--- src/rtl/ota_trim_sar.sv ---
// ota_trim_sar: successive-approximation offset-trim calibrator for an OTA,
// with manual code load, global enable freeze and a 2-flop comparator synchronizer.
module ota_trim_sar #(
    parameter int TRIM_W = 6,
    parameter int SETTLE = 4
) (
    input  logic              clk,
    input  logic              rst_n,
    input  logic              ena,
    input  logic              start,
    input  logic              manual_en,
    input  logic [TRIM_W-1:0] manual_code,
    input  logic              cmp_in,
    output logic [TRIM_W-1:0] trim_code,
    output logic              busy,
    output logic              done
);
    localparam int IW = TRIM_W > 1 ? $clog2(TRIM_W) : 1;

    typedef enum logic [1:0] {IDLE, RUN, DONE} state_t;

    state_t            state;
    logic [7:0]        cnt;
    logic [IW-1:0]     idx;
    logic              cmp_meta;
    logic              cmp_sync;
    logic [TRIM_W-1:0] bit_m;
    logic [TRIM_W-1:0] decided;

    // The synchronizer keeps sampling even while ena is low.
    always_ff @(posedge clk or negedge rst_n) begin
        if (!rst_n) begin
            cmp_meta <= 1'b0;
            cmp_sync <= 1'b0;
        end else begin
            cmp_meta <= cmp_in;
            cmp_sync <= cmp_meta;
        end
    end

    // Trial bit under test is kept when the comparator says 1, cleared otherwise.
    always_comb begin
        bit_m   = TRIM_W'(1) << idx;
        decided = cmp_sync ? trim_code : (trim_code & ~bit_m);
    end

    always_ff @(posedge clk or negedge rst_n) begin
        if (!rst_n) begin
            state     <= IDLE;
            trim_code <= '0;
            busy      <= 1'b0;
            done      <= 1'b0;
            cnt       <= '0;
            idx       <= '0;
        end else if (ena) begin
            case (state)
                IDLE, DONE: begin
                    if (start) begin
                        trim_code <= TRIM_W'(1) << (TRIM_W - 1);
                        idx       <= IW'(TRIM_W - 1);
                        cnt       <= 8'(SETTLE);
                        busy      <= 1'b1;
                        done      <= 1'b0;
                        state     <= RUN;
                    end else if (manual_en) begin
                        trim_code <= manual_code;
                        done      <= 1'b0;
                        state     <= IDLE;
                    end
                end
                RUN: begin
                    if (cnt != 8'd0) begin
                        cnt <= cnt - 8'd1;
                    end else if (idx != '0) begin
                        trim_code <= decided | (bit_m >> 1);
                        idx       <= idx - 1'b1;
                        cnt       <= 8'(SETTLE);
                    end else begin
                        trim_code <= decided;
                        busy      <= 1'b0;
                        done      <= 1'b1;
                        state     <= DONE;
                    end
                end
                default: state <= IDLE;
            endcase
        end
    end
endmodule
--- config.mk ---
export PLATFORM = asap7
export DESIGN_NAME = ota_trim_sar
export DESIGN_NICKNAME = d
export VERILOG_FILES = /design/src/rtl/ota_trim_sar.sv
export SDC_FILE = /design/constraint.sdc
export NUM_CORES = 1
export LEC_CHECK = 0
export ABC_AREA = 1
export BUFFER_PORTS_ARGS = -buffer_cell BUFx2_ASAP7_75t_R
export CORE_MARGIN = 1.2
export CORE_UTILIZATION = 55
export CORNER = WC
export DETAILED_ROUTE_END_ITERATION = 8
export GPL_ROUTABILITY_DRIVEN = 1
export PLACE_DENSITY = 0.77
export SYNTH_ARGS = -nofsm -noshare
export SYNTH_HDL_FRONTEND = slang
export SYNTH_SLANG_ARGS = --single-unit
--- constraint.sdc ---
# times in ps, capacitances in fF
create_clock -name clk -period 490 [get_ports clk]
set_input_delay 24.5 -clock clk [delete_from_list [all_inputs] [get_ports clk]]
set_output_delay 24.5 -clock clk [all_outputs]
set_load 0.5 [all_outputs]
--- asap7_excerpts/config.mk ---
# Some lines of asap7/config.mk
# A value set with ?= is a default, which the design's own settings replace.
export DONT_USE_CELLS          = *x1p*_ASAP7* *xp*_ASAP7*
export DONT_USE_CELLS          += SDF* ICG*
export IO_PLACER_H             ?= M4
export IO_PLACER_V             ?= M5
export PLACE_DENSITY ?= 0.60
export MIN_ROUTING_LAYER       ?= M2
export MIN_CLK_ROUTING_LAYER   ?= M4
export MAX_ROUTING_LAYER       ?= M7
--- asap7_excerpts/tech.lef ---
# Some lines of asap7/lef/asap7_tech_1x_201209.lef
LAYER M1
  TYPE ROUTING ;
  DIRECTION VERTICAL ;
  PITCH 0.036 ;
  WIDTH 0.018 ;
END M1
LAYER M2
  TYPE ROUTING ;
  DIRECTION HORIZONTAL ;
  WIDTH 0.018 ;
  PITCH 0.045 0.036 ;
END M2
LAYER M3
  TYPE ROUTING ;
  DIRECTION VERTICAL ;
  PITCH 0.036 ;
  WIDTH 0.018 ;
END M3
LAYER M4
  TYPE ROUTING ;
  DIRECTION HORIZONTAL ;
  PITCH 0.048 ;
  WIDTH 0.024 ;
END M4
LAYER M5
  TYPE ROUTING ;
  DIRECTION VERTICAL ;
  PITCH 0.048 ;
  WIDTH 0.024 ;
END M5
LAYER M6
  TYPE ROUTING ;
  DIRECTION HORIZONTAL ;
  PITCH 0.064 ;
  WIDTH 0.032 ;
END M6
LAYER M7
  TYPE ROUTING ;
  DIRECTION VERTICAL ;
  PITCH 0.064 ;
  WIDTH 0.032 ;
  TYPE ROUTING ;
  DIRECTION VERTICAL ;
END M7
# Some lines of asap7/lef/asap7sc7p5t_28_R_1x_220121a.lef
SITE asap7sc7p5t
  CLASS CORE ;
  SIZE 0.054 BY 0.270 ;
END asap7sc7p5t
--- asap7_excerpts/setRC.tcl ---
# Some lines of asap7/setRC.tcl
# kohm/um and fF/um, for estimates until the routed wires are extracted.
set_layer_rc -layer M2 -resistance 4.62311E-02 -capacitance 1.84542E-01
set_layer_rc -layer M3 -resistance 3.63251E-02 -capacitance 1.53955E-01
set_layer_rc -layer M4 -resistance 2.03083E-02 -capacitance 1.89434E-01
set_layer_rc -layer M5 -resistance 1.93005E-02 -capacitance 1.71593E-01
set_layer_rc -layer M6 -resistance 1.18619E-02 -capacitance 1.76146E-01
set_layer_rc -layer M7 -resistance 1.25311E-02 -capacitance 1.47030E-01
set_wire_rc -signal -resistance 3.23151E-02 -capacitance 1.73323E-01
set_wire_rc -clock -resistance 5.13971E-02 -capacitance 1.44549E-01
--- asap7_excerpts/cells.lib ---
/* Parts of the Liberty data used for synthesis and timing (excerpt, values as in the source). It
   holds, for a selection of cell families, the type with the most instances after synthesis of the
   first run. Some cells of the worst setup path after synthesis of the first run are included. Some
   of that path's arcs have their delay table, with only the index points near the path's slews and
   loads. Of an arc's conditions, only those that set its delay on the path are kept. Further tables
   are examples, with their first few index points only. All files have the units and conditions of
   the first. Everything else is left out. */
/* asap7/lib/NLDM/asap7sc7p5t_AO_RVT_SS_nldm_211120.lib.gz */
library (asap7sc7p5t_AO_RVT_SS_nldm_211120) {
  delay_model : table_lookup;
  capacitive_load_unit (1,ff);
  leakage_power_unit : "1pW";
  time_unit : "1ps";
  voltage_unit : "1V";
  nom_temperature : 100;
  nom_voltage : 0.63;
  operating_conditions (PVT_0P63V_100C) {
    process : 1;
    temperature : 100;
    voltage : 0.63;
  }
  lu_table_template (delay_template_7x7_x1) {
    variable_1 : input_net_transition;
    variable_2 : total_output_net_capacitance;
  }
  cell (AOI21x1_ASAP7_75t_R) {
    area : 0.11664;
    pin (Y) {
      direction : output;
      function : "(!A1 * !B) + (!A2 * !B)";
      timing () {
        related_pin : "A2";
        timing_sense : negative_unate;
        timing_type : combinational;
        cell_fall (delay_template_7x7_x1) {
          index_1 ("20, 40");
          index_2 ("2.88, 5.76");
          values ( \
            "24.4116, 37.0325", \
            "29.6529, 42.3561" \
          );
        }
      }
    }
    pin (A1) {
      direction : input;
      capacitance : 1.02945;
    }
    pin (A2) {
      direction : input;
      capacitance : 0.885352;
    }
    pin (B) {
      direction : input;
      capacitance : 1.06635;
    }
  }
}
/* asap7/lib/NLDM/asap7sc7p5t_INVBUF_RVT_SS_nldm_220122.lib.gz */
library (asap7sc7p5t_INVBUF_RVT_SS_nldm_211120) {
  lu_table_template (delay_template_7x7_x1) {
    variable_1 : input_net_transition;
    variable_2 : total_output_net_capacitance;
  }
  cell (BUFx6f_ASAP7_75t_R) {
    area : 0.1458;
    pin (Y) {
      direction : output;
      function : "A";
      timing () {
        related_pin : "A";
        timing_sense : positive_unate;
        timing_type : combinational;
        cell_rise (delay_template_7x7_x1) {
          index_1 ("40, 80");
          index_2 ("5.76, 11.52, 23.04");
          values ( \
            "36.4116, 43.1712, 55.8653", \
            "45.89, 52.7456, 65.4894" \
          );
        }
      }
    }
    pin (A) {
      direction : input;
      capacitance : 1.11924;
    }
  }
}
/* asap7/lib/NLDM/asap7sc7p5t_OA_RVT_SS_nldm_211120.lib.gz */
library (asap7sc7p5t_OA_RVT_SS_nldm_211120) {
  lu_table_template (delay_template_7x7_x1) {
    variable_1 : input_net_transition;
    variable_2 : total_output_net_capacitance;
  }
  cell (OAI21x1_ASAP7_75t_R) {
    area : 0.11664;
    leakage_power () {
      value : 1909.21;
    }
    pin (Y) {
      direction : output;
      function : "(!A1 * !A2) + (!B)";
      timing () {
        related_pin : "B";
        timing_sense : negative_unate;
        timing_type : combinational;
        when : "(!A1 * A2)";
        cell_rise (delay_template_7x7_x1) {
          index_1 ("10, 20, 40");
          index_2 ("0.72, 1.44");
          values ( \
            "10.0021, 12.4443", \
            "13.127, 16.0985", \
            "17.3281, 21.4782" \
          );
        }
      }
    }
    pin (A1) {
      direction : input;
      capacitance : 1.02824;
    }
    pin (A2) {
      direction : input;
      capacitance : 0.874367;
    }
    pin (B) {
      direction : input;
      capacitance : 1.16756;
    }
  }
}
/* asap7/lib/NLDM/asap7sc7p5t_SEQ_RVT_SS_nldm_220123.lib */
library (asap7sc7p5t_SEQ_RVT_SS_nldm_220123) {
  lu_table_template (delay_template_7x7) {
    variable_1 : input_net_transition;
    variable_2 : total_output_net_capacitance;
  }
  power_lut_template (passive_power_template_7x1) {
    variable_1 : input_transition_time;
  }
  cell (DFFASRHQNx1_ASAP7_75t_R) {
    area : 0.37908;
    leakage_power () {
      value : 4004.39;
    }
    pin (QN) {
      direction : output;
      function : "IQN";
      timing () {
        related_pin : "CLK";
        timing_sense : non_unate;
        timing_type : rising_edge;
        cell_fall (delay_template_7x7) {
          index_1 ("5, 10, 20");
          index_2 ("1.44, 2.88, 5.76");
          values ( \
            "89.6984, 103.894, 124.444", \
            "91.5516, 105.75, 126.286", \
            "95.2297, 109.433, 129.978" \
          );
        }
      }
    }
    pin (CLK) {
      direction : input;
      capacitance : 0.433982;
      internal_power () {
        when : "(!D * !RESETN * !SETN * !QN)";
        rise_power (passive_power_template_7x1) {
          index_1 ("5, 10, 20");
          values ( \
            "0.212268, 0.210696, 0.208206" \
          );
        }
      }
    }
    pin (D) {
      direction : input;
      capacitance : 0.527811;
    }
    pin (RESETN) {
      direction : input;
      capacitance : 0.704025;
    }
    pin (SETN) {
      direction : input;
      capacitance : 1.02641;
    }
    ff (IQN,IQNN) {
      clear : "!SETN";
      clocked_on : "CLK";
      next_state : "!D";
      preset : "!RESETN";
    }
  }
}
/* asap7/lib/NLDM/asap7sc7p5t_SIMPLE_RVT_SS_nldm_211120.lib.gz */
library (asap7sc7p5t_SIMPLE_RVT_SS_nldm_211120) {
  lu_table_template (delay_template_7x7_x1) {
    variable_1 : input_net_transition;
    variable_2 : total_output_net_capacitance;
  }
  power_lut_template (power_template_7x7_x1) {
    variable_1 : input_transition_time;
    variable_2 : total_output_net_capacitance;
  }
  cell (NAND2x1_ASAP7_75t_R) {
    area : 0.08748;
    leakage_power () {
      value : 1019.9;
    }
    pin (Y) {
      direction : output;
      function : "(!A) + (!B)";
      timing () {
        related_pin : "B";
        timing_sense : negative_unate;
        timing_type : combinational;
        cell_rise (delay_template_7x7_x1) {
          index_1 ("20, 40, 80");
          index_2 ("0.72, 1.44, 2.88");
          values ( \
            "17.548, 22.3197, 31.8669", \
            "23.1055, 29.3877, 39.2225", \
            "30.7731, 39.3122, 52.6255" \
          );
        }
        cell_fall (delay_template_7x7_x1) {
          index_1 ("20, 40");
          index_2 ("0.72, 1.44, 2.88");
          values ( \
            "13.6523, 17.3212, 23.6727", \
            "17.6222, 22.6604, 30.5918" \
          );
        }
      }
      internal_power () {
        related_pin : "B";
        rise_power (power_template_7x7_x1) {
          index_1 ("5, 10, 20");
          index_2 ("0.72, 1.44, 2.88");
          values ( \
            "0.154834, 0.159677, 0.1632", \
            "0.148475, 0.154539, 0.158739", \
            "0.143537, 0.146808, 0.152931" \
          );
        }
      }
    }
    pin (A) {
      direction : input;
      capacitance : 0.924899;
    }
    pin (B) {
      direction : input;
      capacitance : 0.924444;
    }
  }
  cell (NOR2x2_ASAP7_75t_R) {
    area : 0.1458;
    pin (Y) {
      direction : output;
      function : "(!A * !B)";
      timing () {
        related_pin : "A";
        timing_sense : negative_unate;
        timing_type : combinational;
        cell_fall (delay_template_7x7_x1) {
          index_1 ("20, 40, 80, 160");
          index_2 ("2.88, 5.76");
          values ( \
            "21.0261, 28.1682", \
            "28.217, 35.8655", \
            "38.6908, 49.063", \
            "53.5705, 68.2918" \
          );
        }
      }
    }
    pin (A) {
      direction : input;
      capacitance : 1.81013;
    }
    pin (B) {
      direction : input;
      capacitance : 1.92722;
    }
  }
}
# Yosys cells after proc, flatten, opt, wreduce, memory -nomap -nowiden
# Index checks and enable logic that the tools add are counted.
# W data, S select, Z words.
totals:
  regBits: 23
  inputBits: 12
  out_inout_bits: 8
  elab_cells: 61
op_classes:
  n_addsub: 2
  n_eq_ne: 8
  n_shift: 1
  muxes: 28
  n_bitwise: 3
  reduce_logical: 11
ops:
  columns: ["operator", "n"]
  rows:
  - ["$mux W6", 5]
  - ["$mux W8", 3]
  - ["$pmux W8 S2", 1]
  - ["$reduce_and A5 Y1", 3]
  - ["$pmux W6 S2", 1]
  - ["$reduce_and A4 Y1", 3]
  - ["$mux W3", 3]
  - ["$mux W2", 4]
  - ["$ne A2 B2 Y1 const B", 4]
  - ["$reduce_bool A8 Y1", 1]
  - ["$sub A8 B1 Y8 const B", 1]
  - ["$mux W1", 7]
  - ["$and A6 B6 Y6", 1]
  - ["$ne A3 B3 Y1 const B", 2]
  - ["$not A6 Y6", 1]
  - ["$or A6 B5 Y6", 1]
  - ["$pmux W3 S2", 1]
  - ["$shl A1 B3 Y6 const A", 1]
  - ["$pmux W1 S2", 2]
  - ["$pmux W2 S2", 1]
  - ["$reduce_bool A3 Y1", 1]
  - ["$sub A3 B1 Y3 const B", 1]
  - ["$eq A2 B1 Y1 const B", 1]
  - ["$eq A2 B2 Y1 const B", 1]
  - ["3 further kinds", 3]

# Logic depth before layout (Yosys ltp)
# Gate-level depths: netlist of the first run.
logic_depth:
  ltp_word: 8
  depth_mapped: 8
  ltp_nobuf: 7

# Worst setup path after synthesis of the first run
# No wires, ideal clock.
synth_timing:
  path_kind: "flip-flop to flip-flop"
  from: "register cnt[0]"
  to: "register trim_code[0]"
  setup_time_ps: 36.8
  t_arrival_ps: 365.6
  required_ps: 453.2
  slack_ps: 87.5
  path_stages_with_launch: 9
  n_path_buf: 1
  period_less_slack_ps: 402.5
  cell_sequence: "DFFASRHQNx1 -> NAND2x2 -> NOR2x2 -> NAND2x2 -> AOI21x1 -> NAND2x1 -> BUFx6f -> NAND2x1 -> OAI21x1"
synth_via:
  elab_chain_cells: 3
synth_lines:
  columns: ["element", "line_no", "text"]
  rows:
  - ["start, declared", "23", "logic [7:0] cnt;"]
  - ["start signal, assigned", "61", "cnt <= 8'(SETTLE);"]
  - ["start signal, assigned", "73", "cnt <= cnt - 8'd1;"]
  - ["start signal, assigned", "77", "cnt <= 8'(SETTLE);"]
  - ["$reduce_bool A8 Y1", "72", "if (cnt != 8'd0) begin"]
  - ["$ne A2 B2 Y1 (no source line)", null, null]
  - ["$reduce_and A4 Y1 (no source line)", null, null]
  - ["end signal, assigned", "66", "trim_code <= manual_code;"]
  - ["end signal, assigned", "75", "trim_code <= decided | (bit_m >> 1);"]
  - ["end signal, assigned", "79", "trim_code <= decided;"]
  - ["end, declared", "14", "output logic [TRIM_W-1:0] trim_code,"]
# Every way passes these cells.
# A chain may end at the register's enable or synchronous reset.

# Final worst setup path of the first run
layout_timing:
  from: "register cnt[0]"
  to: "register done"
layout_via:
  elab_chain_cells: 3
layout_lines:
  columns: ["element", "line_no", "text"]
  rows:
  - ["$reduce_bool A8 Y1", "72", null]
  - ["$ne A2 B2 Y1 (no source line)", null, null]
  - ["$reduce_and A5 Y1 (no source line)", null, null]
  - ["end signal, assigned", "63", "done <= 1'b0;"]
  - ["end signal, assigned", "67", "done <= 1'b0;"]
  - ["end signal, assigned", "81", "done <= 1'b1;"]
  - ["end, declared", "16", "output logic done"]
# Every way passes these cells.

# Use of the excerpt's cells after synthesis of the first run
synth_cell_usage:
  columns: ["lib_cell", "n", "total_area_um2"]
  rows:
  - ["NAND2x1", 32, 2.799]
  - ["DFFASRHQNx1", 23, 8.719]
  - ["OAI21x1", 22, 2.566]
  - ["AOI21x1", 8, 0.933]
  - ["BUFx6f", 4, 0.583]
  - ["NOR2x2", 2, 0.292]
  - ["other types (16)", 76, 6.401]
  - ["total", 167, 22.293]

# Cell delays on the worst setup path before layout of the first run
# No wires, ideal clock.
synth_launch:
  path_kind: "flip-flop to flip-flop"
  launch_clock_arrival_ps: 0.0
synth_arcs:
  columns: ["lib_cell", "arc", "edges", "input_slew_ps", "fanout", "output_load_fF", "arc_delay_ps"]
  rows:
  - ["DFFASRHQNx1", "CLK to QN", "rise to fall", 0.0, 4, 4.14, 111.0]
  - ["NAND2x2", "A to Y", "fall to rise", 71.9, 5, 4.74, 49.1]
  - ["NOR2x2", "A to Y", "rise to fall", 56.9, 4, 3.76, 35.3]
  - ["NAND2x2", "A to Y", "fall to rise", 36.2, 2, 1.91, 27.4]
  - ["AOI21x1", "A2 to Y", "rise to fall", 29.4, 4, 3.26, 28.6]
  - ["NAND2x1", "B to Y", "fall to rise", 40.3, 3, 2.87, 39.2]
  - ["BUFx6f", "A to Y", "rise to rise", 53.1, 10, 9.76, 44.2]
  - ["NAND2x1", "B to Y", "rise to fall", 30.1, 1, 1.17, 18.4]
  - ["OAI21x1", "B to Y", "fall to rise", 20.3, 1, 0.53, 12.4]
synth_path_end:
  t_arrival_ps: 365.6
  required_ps: 453.2
  slack_ps: 87.5

==> reports/results.ini, run 1 <==
[timing]
finalMaxSlewViolations = 0
fin_crit_ps = 433
finalSetupViolations = 0
holdWs_ps = 4.03
finalSetupTns_ps = 0
fin_crit_sh = 0.883
rsz0062_at_grt = no
tightestPinTransition_ps = 158
relSlewSlack = 0.507
finalClockSkew_ps = 7.78
fmax_ghz = 2.31
hold_viol_final = 0

[floorplanning]
die-width_um = 8.77
ioPinCount = 20
initial_core_util = 0.568
core_um2 = 39.2
rows = 23
die-height_um = 8.77
dieArea_um2 = 76.8

[layout]
register_area_um2 = 8.72
multiInputGateArea_um2 = 11.6
fillers = 223
layout_common_cells = 36 x BUFx2, 32 x NAND2x1, 23 x DFFASRHQNx1, 23 x TIEHIx1, 22 x OAI21x1
antenna_cells = 0
area_delta_synth_final_pct = 20.8
final_nets = 236
drive_above_1_share = 0.283
final_common_cell = BUFx2

[logic_synthesis]
ys_ff_latch = 23
synth.top_cell.area_share = 0.391
syn_area_um2 = 22.3
ys_seq_area_frac = 0.391
yosys.area.top_type = DFFASRHQNx1
ys_top_cells_by_area = DFFASRHQNx1 39%, NAND2x1 13%, OAI21x1 12%
ys_types = 22
postSynthCellCount = 167
ys_warn_count = 1
post_synth.cell_area_avg_um2 = 0.133

[global_routing]
track_usage = 0.0649
gr-total-overflow = 0
grt_pass1_vias = 1541
grt_start_max_net_pins = 24
grt_first_pass_wirelength_um = 656

[power]
power_density_nw_per_um2 = 10200
leakage_uw = 0.242
vdd_drop_max_uv = 3420

[drt]
drc = 0
drt_wl_total_um = 366
drt-wirelength-per-cell_um = 1.36
drt_iter0_drc = 4
drt-m2-wl_um = 144
dr_wl_m4_um = 24
drt.antenna.violating_nets = 0
vias_per_cell = 5.71
drt_pass1_iterations = 5
num_vias = 1535
m3WireLength_um = 188

[setup_path]
crit_path_start_kind = flop
crit_type = flop to flop
crit_required_ps = 536
critPathArrivalTime_ps = 478
crit_path_end_kind = flop
crit_fanout = 12

[job]
maxCapViolations = 0

[worst_hold_path]
min_path_type = input pin to flop

[cts]
cts_setup_buffers = 0
cts_tree = done
clkLatencyLatePin_ps = 73
cts_inserted_buffers = 3
cts_buffer_depth = 2
clk_pin_slew_ps = 63
clock_tree.root_cell = BUFx2
cts_sinks = 23
cts_max_level = 1

[run_status]
status = finished, final reports clean

[place]
port_buffers = 19
dp_hpwl_um = 297
routabilityCongestion = 0.507

[cell usage after synthesis]
cell type    count
OAI21x1         22
TIEHIx1          1
NAND3x1          2
AO21x1          12
NOR2x2           2
OA21x2           3
INVx3            1
NAND2x2          4
OR4x2            2
INVx2            4
AND3x1           7
INVx1           20
AND2x2           4
BUFx6f           4
NOR2x1          10
AND3x4           1
OAI22x1          1
DFFASRHQNx1     23
XOR2x2           2
AOI21x1          8
NAND2x1         32
INVx4            2
[registers in the layout (all words and copies together) (netlist names)]
name	flops
cmp_meta	1
idx	3
cnt	8
trim_code	6
state	2
done	1
busy	1
cmp_sync	1
[layout make-up]
class	instances	area share
timing repair buffer	34	0.0926
inverter	27	0.0504
sequential	23	0.324
clock buffer	4	0.0157
tie	23	0.0374
tap	46	0.0498
multi-input combinational	112	0.430
[power breakdown]
group,switching (uW),internal [uW]
Clock,13.4,11.7
Combinational,100,68.0
Sequential,17.7,62.4
[kinds of logic (layout without fill, tap and decap cells)]
kind of cell	count (synthesis)	after routing	share of synthesized area
other cells	1	23	0.00196
flops	23	23	0.391
compound gates	46	46	0.224
buf+inv	31	65	0.0870
simple gates	64	64	0.281
xor+xnor	2	2	0.0144
[stage by stage]
step / std cells / instance area, um2 / power, uW / utilization / worst slack [ps]
after floorplan: 189 / 23.3 / 232 / - / 87.5
after global placement: 254 / 25.7 / 246 / 0.655 / 74.6
after detailed placement: 254 / 25.7 / 250 / 0.655 / 64.8
after CTS: 269 / 26.9 / 275 / 0.686 / 57.2
after global routing: 269 / 26.9 / 288 / 0.686 / 37.7
final: 269 / 26.9 / 274 / 0.686 / 57.4
[routing by layer]
metal  vias up  GRT usage  share of wire
M1         618          -              -
M2         834      0.146           0.39
M3          70      0.136           0.51
M4          13     0.0144          0.066
M5           0     0.0178          0.025
M6           0          0              0
M7           -          0              0
[critical path, cell delays in order (launching register included)]
cell and delay [ps]:
DFFASRHQNx1 133, NAND2x2 53, NOR2x2 37, NAND2x2 29, AOI21x1 31, NAND2x1 24, BUFx3 53, OAI21x1 25
NAND2x1 19
[worst paths after layout]
path / startpoint / endpoint / slack, ps / cells after the start
min in group asynchronous: rst_n / trim_code[0] / 9 / 3
max reg2reg: cnt[0] / done / 57 / 8
min reg2reg: cmp_meta / cmp_sync / 64 / 1
max in group asynchronous: rst_n / cnt[3] / 437 / 3
min: ena / busy / 4 / 3
max: cnt[0] / done / 57 / 8
[repair_timing]
item                      CTS  global route
gates resized for setup     0             0
hold buffers               11             0
hold endpoints to repair   30             0
(Power assumes the default switching activity.)
==> run 2: changes to the inputs <==
--- a/config.mk
+++ b/config.mk
@@ -5,9 +5,8 @@
 export SDC_FILE = /design/constraint.sdc
 export NUM_CORES = 1
 export LEC_CHECK = 0
-export ABC_AREA = 1
 export BUFFER_PORTS_ARGS = -buffer_cell BUFx2_ASAP7_75t_R
-export CORE_MARGIN = 1.2
+export CORE_MARGIN = 1
 export CORE_UTILIZATION = 55
 export CORNER = WC
 export DETAILED_ROUTE_END_ITERATION = 8
==> run 2 against run 1 <==
Net effect:
- sequential power decreased by 2%
- clock power decreased by 2%
- die area decreased by 11%
- final cell count decreased by 9.3%
- clock skew decreased by 0.46 ps
- core utilization decreased by 0.61 points
- via count increased by 6.7%
- cell area decreased by 6.8%
- combinational power decreased by 33%
- setup slack improved by 13 ps
- global-route usage increased by 1.1 points
- critical path type unchanged
==> reports/results.ini, run 2 <==
[floorplanning]
die-height_um = 8.26  ; -5.7%
initial_core_util = 0.585  ; +0.0168
core_um2 = 36.9  ; -6.0%
die-width_um = 8.26  ; -5.7%
rows = 22  ; -4.3%
ioPinCount = 20  ; unchanged
dieArea_um2 = 68.3  ; -11%

[global_routing]
gr-total-overflow = 0  ; unchanged
grt_start_max_net_pins = 24  ; unchanged
grt_pass1_vias = 1475  ; -4.3%
track_usage = 0.0756  ; +0.0108
grt_first_pass_wirelength_um = 667  ; +1.7%

[layout]
antenna_cells = 0  ; unchanged
layout_common_cells = 33 x BUFx2, 23 x DFFASRHQNx1, 23 x TIEHIx1, 22 x INVx1, 18 x AO21x1
largest_reg_flops = 8  ; unchanged
final_common_cell = BUFx2
drive_above_1_share = 0.265  ; -0.0175
final_core_utilization = 0.680  ; -0.00613
area_delta_synth_final_pct = 16.3
top_register = cnt
final_nets = 213  ; -9.7%
reg_top3 = cnt (8), trim_code (6), idx (3)

[drt]
num_vias = 1638  ; +6.7%
drt.antenna.violating_nets = 0  ; unchanged
drt_wl_total_um = 400  ; +9.3%
drt_iter0_drc = 69  ; +65
drt_pass1_iterations = 3  ; -2
drt-wirelength-per-cell_um = 1.64  ; +20%
vias_per_cell = 6.71  ; +18%
drc = 0  ; unchanged

[logic_synthesis]
synthArstFlopShare = 1.00  ; unchanged
ys_seq_area_frac = 0.404  ; +0.0129
synth_most_common_cell = DFFASRHQNx1
yosys.area.top_type = DFFASRHQNx1
ys_types = 31  ; +41%
syn_area_um2 = 21.6  ; -3.2%
ys_warn_count = 1  ; unchanged
postSynthCellCount = 154  ; -7.8%
post_synth.cell_area_avg_um2 = 0.140  ; +5.0%
ys_top_cells_by_area = DFFASRHQNx1 40%, AO21x1 7.3%, OAI21x1 6.5%
yosys-top-cells-count = 23 x DFFASRHQNx1, 22 x INVx1, 18 x AO21x1, 12 x OAI21x1, 11 x AND4x1
synth_flop_cell = DFFASRHQNx1
ys_ff_latch = 23  ; unchanged
synth.top_cell.area_share = 0.404  ; +0.0129

[cts]
cts_buffer_depth = 2  ; unchanged
cts.repair.resized = 0  ; unchanged
cts_sinks = 23  ; unchanged
cts_max_level = 1  ; unchanged
clock_tree.root_cell = BUFx2
clk_pin_slew_ps = 60  ; -3 ps
clkLatencyLatePin_ps = 72  ; about the same
cts_inserted_buffers = 3  ; unchanged
cts_tree = done

[setup_path]
crit_type = flop to flop
crit_path_end_kind = flop
cpMostUsedCell = AND3x1
slowest_delay_ps = 122  ; -11 ps
slowest_stage = DFFASRHQNx1
crit_chain = AND4x1 -> NAND2x2 -> AND3x1 -> AND3x1 -> AO21x2
critPathBufInv = 0  ; -1
cp_num_cells = 5  ; -3
critPathArrivalTime_ps = 471  ; -7 ps
crit_path_start_kind = flop
critPathTopFamily = simple AND/OR/NAND/NOR gates
crit_required_ps = 542  ; +6 ps
reg2regPathDepth = 5  ; -3
crit_fanout = 11  ; -1

[timing]
finalSetupViolations = 0  ; unchanged
tightestPinTransition_ps = 151  ; -6.71 ps
finalMaxSlewViolations = 0  ; unchanged
finalSetupTns_ps = 0  ; unchanged
fin_crit_sh = 0.856  ; -0.0266
hold_viol_final = 0  ; unchanged
rsz0062_at_grt = no
fmax_ghz = 2.38  ; +3.1%
relSlewSlack = 0.528  ; +0.0210
fin_crit_ps = 420  ; -13.1 ps
finalClockSkew_ps = 7.32  ; -0.464 ps

[worst_hold_path]
min_path_type = input pin to flop
min_path_cells = 3  ; unchanged

[job]
maxCapViolations = 0  ; unchanged

[place]
port_buffers = 19  ; unchanged
dp_hpwl_um = 303  ; +2.0%
routabilityCongestion = 0.485  ; -4.2%

[power]
leakage_uw = 0.228  ; -5.7%
power_density_nw_per_um2 = 8580  ; -16%
vdd_drop_max_uv = 2920  ; -15%

[run_status]
status = finished, final reports clean

[run 2: changes by cell type after synthesis, moves of 3 or more]
cell	change
AND2x2	+5
AND4x1	+11
AO21x1	+6
AO32x1	+6
AOI211x1	+3
BUFx3	+3
INVx2	-4
NAND2x1	-29
NOR2x1	-8
OAI21x1	-10
OR3x1	+3
[run 2: area by class of cell]
| type | instances | area (um2) |
|---|---|---|
| Tap cell | 44 | 1.28 |
| Timing Repair Buffer | 30 | 2.19 |
| Multi-Input combinational cell | 97 | 10.4 |
| Sequential cell | 23 | 8.72 |
| Fill cell | 188 | 11.8 |
| Clock buffer | 4 | 0.423 |
| Tie cell | 23 | 1.01 |
| Inverter | 23 | 1.08 |
[run 2: path summary, 6_finish.rpt]
check / from / end / slack (ps)
setup / recovery: cnt[2] / cnt[6] / 70
hold / removal: manual_code[2] / trim_code[2] / 7
setup reg to reg: cnt[2] / cnt[6] / 70
hold reg to reg: cmp_meta / cmp_sync / 69
max in group asynchronous: rst_n / cnt[7] / 437
min in group asynchronous: rst_n / trim_code[5] / 12
[run 2: layer usage]
metal / routed length, um / part of all wire / GRT usage
M3: 195 / 0.49 / 0.147
M7: 0 / 0 / 0
M5: 13 / 0.033 / 0.0206
M6: 0 / 0 / 0
M4: 46 / 0.12 / 0.0203
M2: 144 / 0.36 / 0.181
[run 2: cells by family (layout without fill, tap and decap cells)]
group                  after synthesis  after routing  synth area share
DFF                                 23             23             0.404
and+or+nand+nor                     44             44             0.207
buffers and inverters               33             57             0.112
AOI/OAI and AO/OA                   53             53             0.274
other                                1             23           0.00203
[run 2: timing repair]
item,CTS,global route
endpoints found under the setup margin,0,0
setup buffers,0,0
hold buffers,6,2
endpoints found under the hold margin,25,2
[run 2: where the power goes]
part | internal [uW] | switching (uW) | leakage, uW
combinational | 52.1 | 60.2 | 0.170
sequential | 59.3 | 19.0 | 0.0510
clock | 11.7 | 12.8 | 0.00707
total | 123 | 92.0 | 0.228
[run 2: worst register-to-register path, delay by kind of cell, from the launching register on]
kind	cells	stage delay [ps]
AND/OR/NAND/NOR	4	254
AO/OA/AOI/OAI	1	25
flip-flops	1	122
[run 2: metrics by stage]
stage	power (uW)	cells	hold WS, ps	instance area (um2)	worst slack [ps]
3_5_place_dp	190	232	31.9	24.1	78.1
6_report	215	244	7.37	25.1	70.4
3_3_place_gp	188	232	31.5	24.1	89.0
5_1_grt	224	244	3.21	25.1	62.2
2_1_floorplan	181	176	-3.75	22.5	94.6
4_1_cts	215	242	0.230	24.9	75.1
==> run 3: changes to the inputs <==
--- a/config.mk
+++ b/config.mk
@@ -6,12 +6,14 @@
 export NUM_CORES = 1
 export LEC_CHECK = 0
 export BUFFER_PORTS_ARGS = -buffer_cell BUFx2_ASAP7_75t_R
+export CELL_PAD_IN_SITES_DETAIL_PLACEMENT = 1
+export CELL_PAD_IN_SITES_GLOBAL_PLACEMENT = 1
 export CORE_MARGIN = 1
-export CORE_UTILIZATION = 55
+export CORE_UTILIZATION = 47
 export CORNER = WC
 export DETAILED_ROUTE_END_ITERATION = 8
 export GPL_ROUTABILITY_DRIVEN = 1
-export PLACE_DENSITY = 0.77
+export PLACE_DENSITY_LB_ADDON = 0.1
 export SYNTH_ARGS = -nofsm -noshare
 export SYNTH_HDL_FRONTEND = slang
 export SYNTH_SLANG_ARGS = --single-unit
==> run 3 against run 2 <==
Net effect:
- flip-flop and latch count stayed put
- routed wire length is 13% higher
- critical path depth stayed put
- hold slack worse by 7.1 ps
==> reports/results.ini, run 3 (same netlist as run 2, synthesis figures left out) <==
[run_status]
status = finished, final reports clean

[power]
power_density_nw_per_um2 = 8430  ; -1.8%
power_switching_share = 0.440  ; +0.0130
vdd_drop_max_uv = 1770  ; -39%
p_switching_uw = 92.8  ; +0.88%
p_comb_frac = 0.538  ; +0.016
clock_power_share = 0.092  ; -0.022
pwr-share-seq = 0.370  ; +0.006
p_int_uw = 118  ; -4.3%
leakage_uw = 0.224  ; -1.9%

[global_routing]
grt_start_max_net_pins = 24  ; unchanged
gr-total-overflow = 0  ; unchanged
track_usage = 0.0754  ; -0.000267
grt_first_pass_wirelength_um = 744  ; +12%
grt_pass1_vias = 1560  ; +5.8%

[timing]
relSlewSlack = 0.510  ; -0.0183
fin_crit_ps = 420  ; +0.319 ps
fmax_ghz = 2.38  ; about the same
fin_crit_sh = 0.857  ; about the same
finalMaxSlewViolations = 0  ; unchanged
tightestPinTransition_ps = 157  ; +5.86 ps
hold_viol_final = 0  ; unchanged
finalSetupViolations = 0  ; unchanged
finalSetupTns_ps = 0  ; unchanged
rsz0062_at_grt = no
finalClockSkew_ps = 7.70  ; +0.382 ps

[drt]
drt_pass1_iterations = 4  ; +1
vias_per_cell = 6.53  ; -2.8%
drt_wl_total_um = 452  ; +13%
drt_iter0_drc = 37  ; -46%
drt-wirelength-per-cell_um = 1.83  ; +12%
drc = 0  ; unchanged
drt.antenna.violating_nets = 0  ; unchanged
num_vias = 1612  ; -1.6%

[cts]
cts_buffer_depth = 2  ; unchanged
cts_max_level = 1  ; unchanged
clock_tree.root_cell = BUFx2
clk_pin_slew_ps = 61  ; about the same
cts_sinks = 23  ; unchanged
cts_inserted_buffers = 3  ; unchanged
clkLatencyLatePin_ps = 72  ; about the same
cts_tree = done
cts.repair.resized = 0  ; unchanged

[layout]
final_nets = 212  ; -0.47%
final_common_cell = BUFx2
largest_reg_flops = 8  ; unchanged
layout_common_cells = 33 x BUFx2, 23 x DFFASRHQNx1, 23 x TIEHIx1, 22 x INVx1, 18 x AO21x1
final_core_utilization = 0.576  ; -0.104
drive_above_1_share = 0.261  ; -0.00369
reg_top3 = cnt (8), trim_code (6), idx (3)
antenna_cells = 0  ; unchanged
top_register = cnt
area_delta_synth_final_pct = 15.9

[setup_path]
crit_fanout = 11  ; unchanged
crit_path_start_kind = flop
timing.rr.start = cnt[2]
critPathArrivalTime_ps = 472  ; about the same
slowest_stage = DFFASRHQNx1
crit_path_end_kind = flop
critPathBufInv = 0  ; unchanged
rrSetupSlack_ps = 70  ; about the same
slowest_delay_ps = 115  ; -7 ps
crit_type = flop to flop
crit_required_ps = 542  ; about the same
crit_chain = AND4x1 -> NAND2x2 -> OA211x2 -> OAI21x1 -> AO22x2
critPathTopFamily = simple AND/OR/NAND/NOR gates
reg2regPathDepth = 5  ; unchanged
reg2reg_to = cnt[3]

[floorplanning]
die-width_um = 8.78  ; +6.2%
die-height_um = 8.78  ; +6.2%
dieArea_um2 = 77.0  ; +13%
initial_core_util = 0.497  ; -0.0877
core_um2 = 43.4  ; +18%
rows = 24  ; +9.1%
ioPinCount = 20  ; unchanged

[place]
port_buffers = 19  ; unchanged
dp_hpwl_um = 355  ; +17%
routabilityCongestion = 0.503  ; +3.6%

[worst_hold_path]
hold_end = trim_code[4]
min_path_type = input pin to flop
min_path_cells = 4  ; +1
hold_start = manual_code[4]

[job]
maxCapViolations = 0  ; unchanged

-- run 3: per-layer routing --
layer | vias to the layer above | part of all wire | global-route usage | wire, um
M1 | 612 | - | - | -
M2 | 891 | 0.38 | 0.173 | 174
M3 | 95 | 0.50 | 0.150 | 224
M4 | 14 | 0.084 | 0.0172 | 38
M5 | 0 | 0.033 | 0.0258 | 15
M6 | 0 | 0 | 0 | 0
M7 | - | 0 | 0 | 0
-- run 3: layout make-up --
class	count	area, um2
tie	23	1.01
multi-input combinational	97	10.4
sequential	23	8.72
timing repair buffer	29	2.11
clock buffer	4	0.292
inverter	23	1.08
tap	48	1.40
fill	341	18.4
-- run 3: how the worst max path moves through the flow --
stage / start / end / cells past startpoint
after floorplan: cnt[0] / cnt[1] / 8
after global placement: cnt[2] / cnt[3] / 5
after detailed placement: cnt[2] / cnt[3] / 5
after CTS: cnt[2] / cnt[3] / 5
after global routing: cnt[2] / cnt[3] / 5
final: cnt[2] / cnt[3] / 5
-- run 3: metrics by stage --
step / worst slack [ps] / std cells / total power [uW] / area [um2] / hold WS, ps
6_report: 70.1 / 247 / 211 / 25.0 / 0.302
5_1_grt: 61.3 / 247 / 220 / 25.0 / 0.323
4_1_cts: 72.5 / 245 / 211 / 24.9 / 0.183
3_5_place_dp: 75.0 / 236 / 192 / 24.2 / 31.4
3_3_place_gp: 87.2 / 236 / 190 / 24.2 / 31.5
2_1_floorplan: 94.6 / 176 / 181 / 22.5 / -3.75
-- run 3: worst min-delay path: cells and delay by family --
family	cells	cell delay, ps
buffers and inverters	2	37
AO/OA/AOI/OAI	2	46
-- run 3: power groups by stage --
stage	registers, uW	clock network (uW)	logic, uW
2_1_floorplan	73.0	0	108
3_3_place_gp	78.6	0	111
3_5_place_dp	79.5	0	112
4_1_cts	78.0	19.9	113
5_1_grt	79.4	20.8	120
6_report	78.1	19.3	113
-- run 3: timing repair --
item / 4_1_cts / 5_1_grt
hold buffers: 5 / 2
endpoints found under the hold margin: 24 / 2
setup buffers: 0 / 0
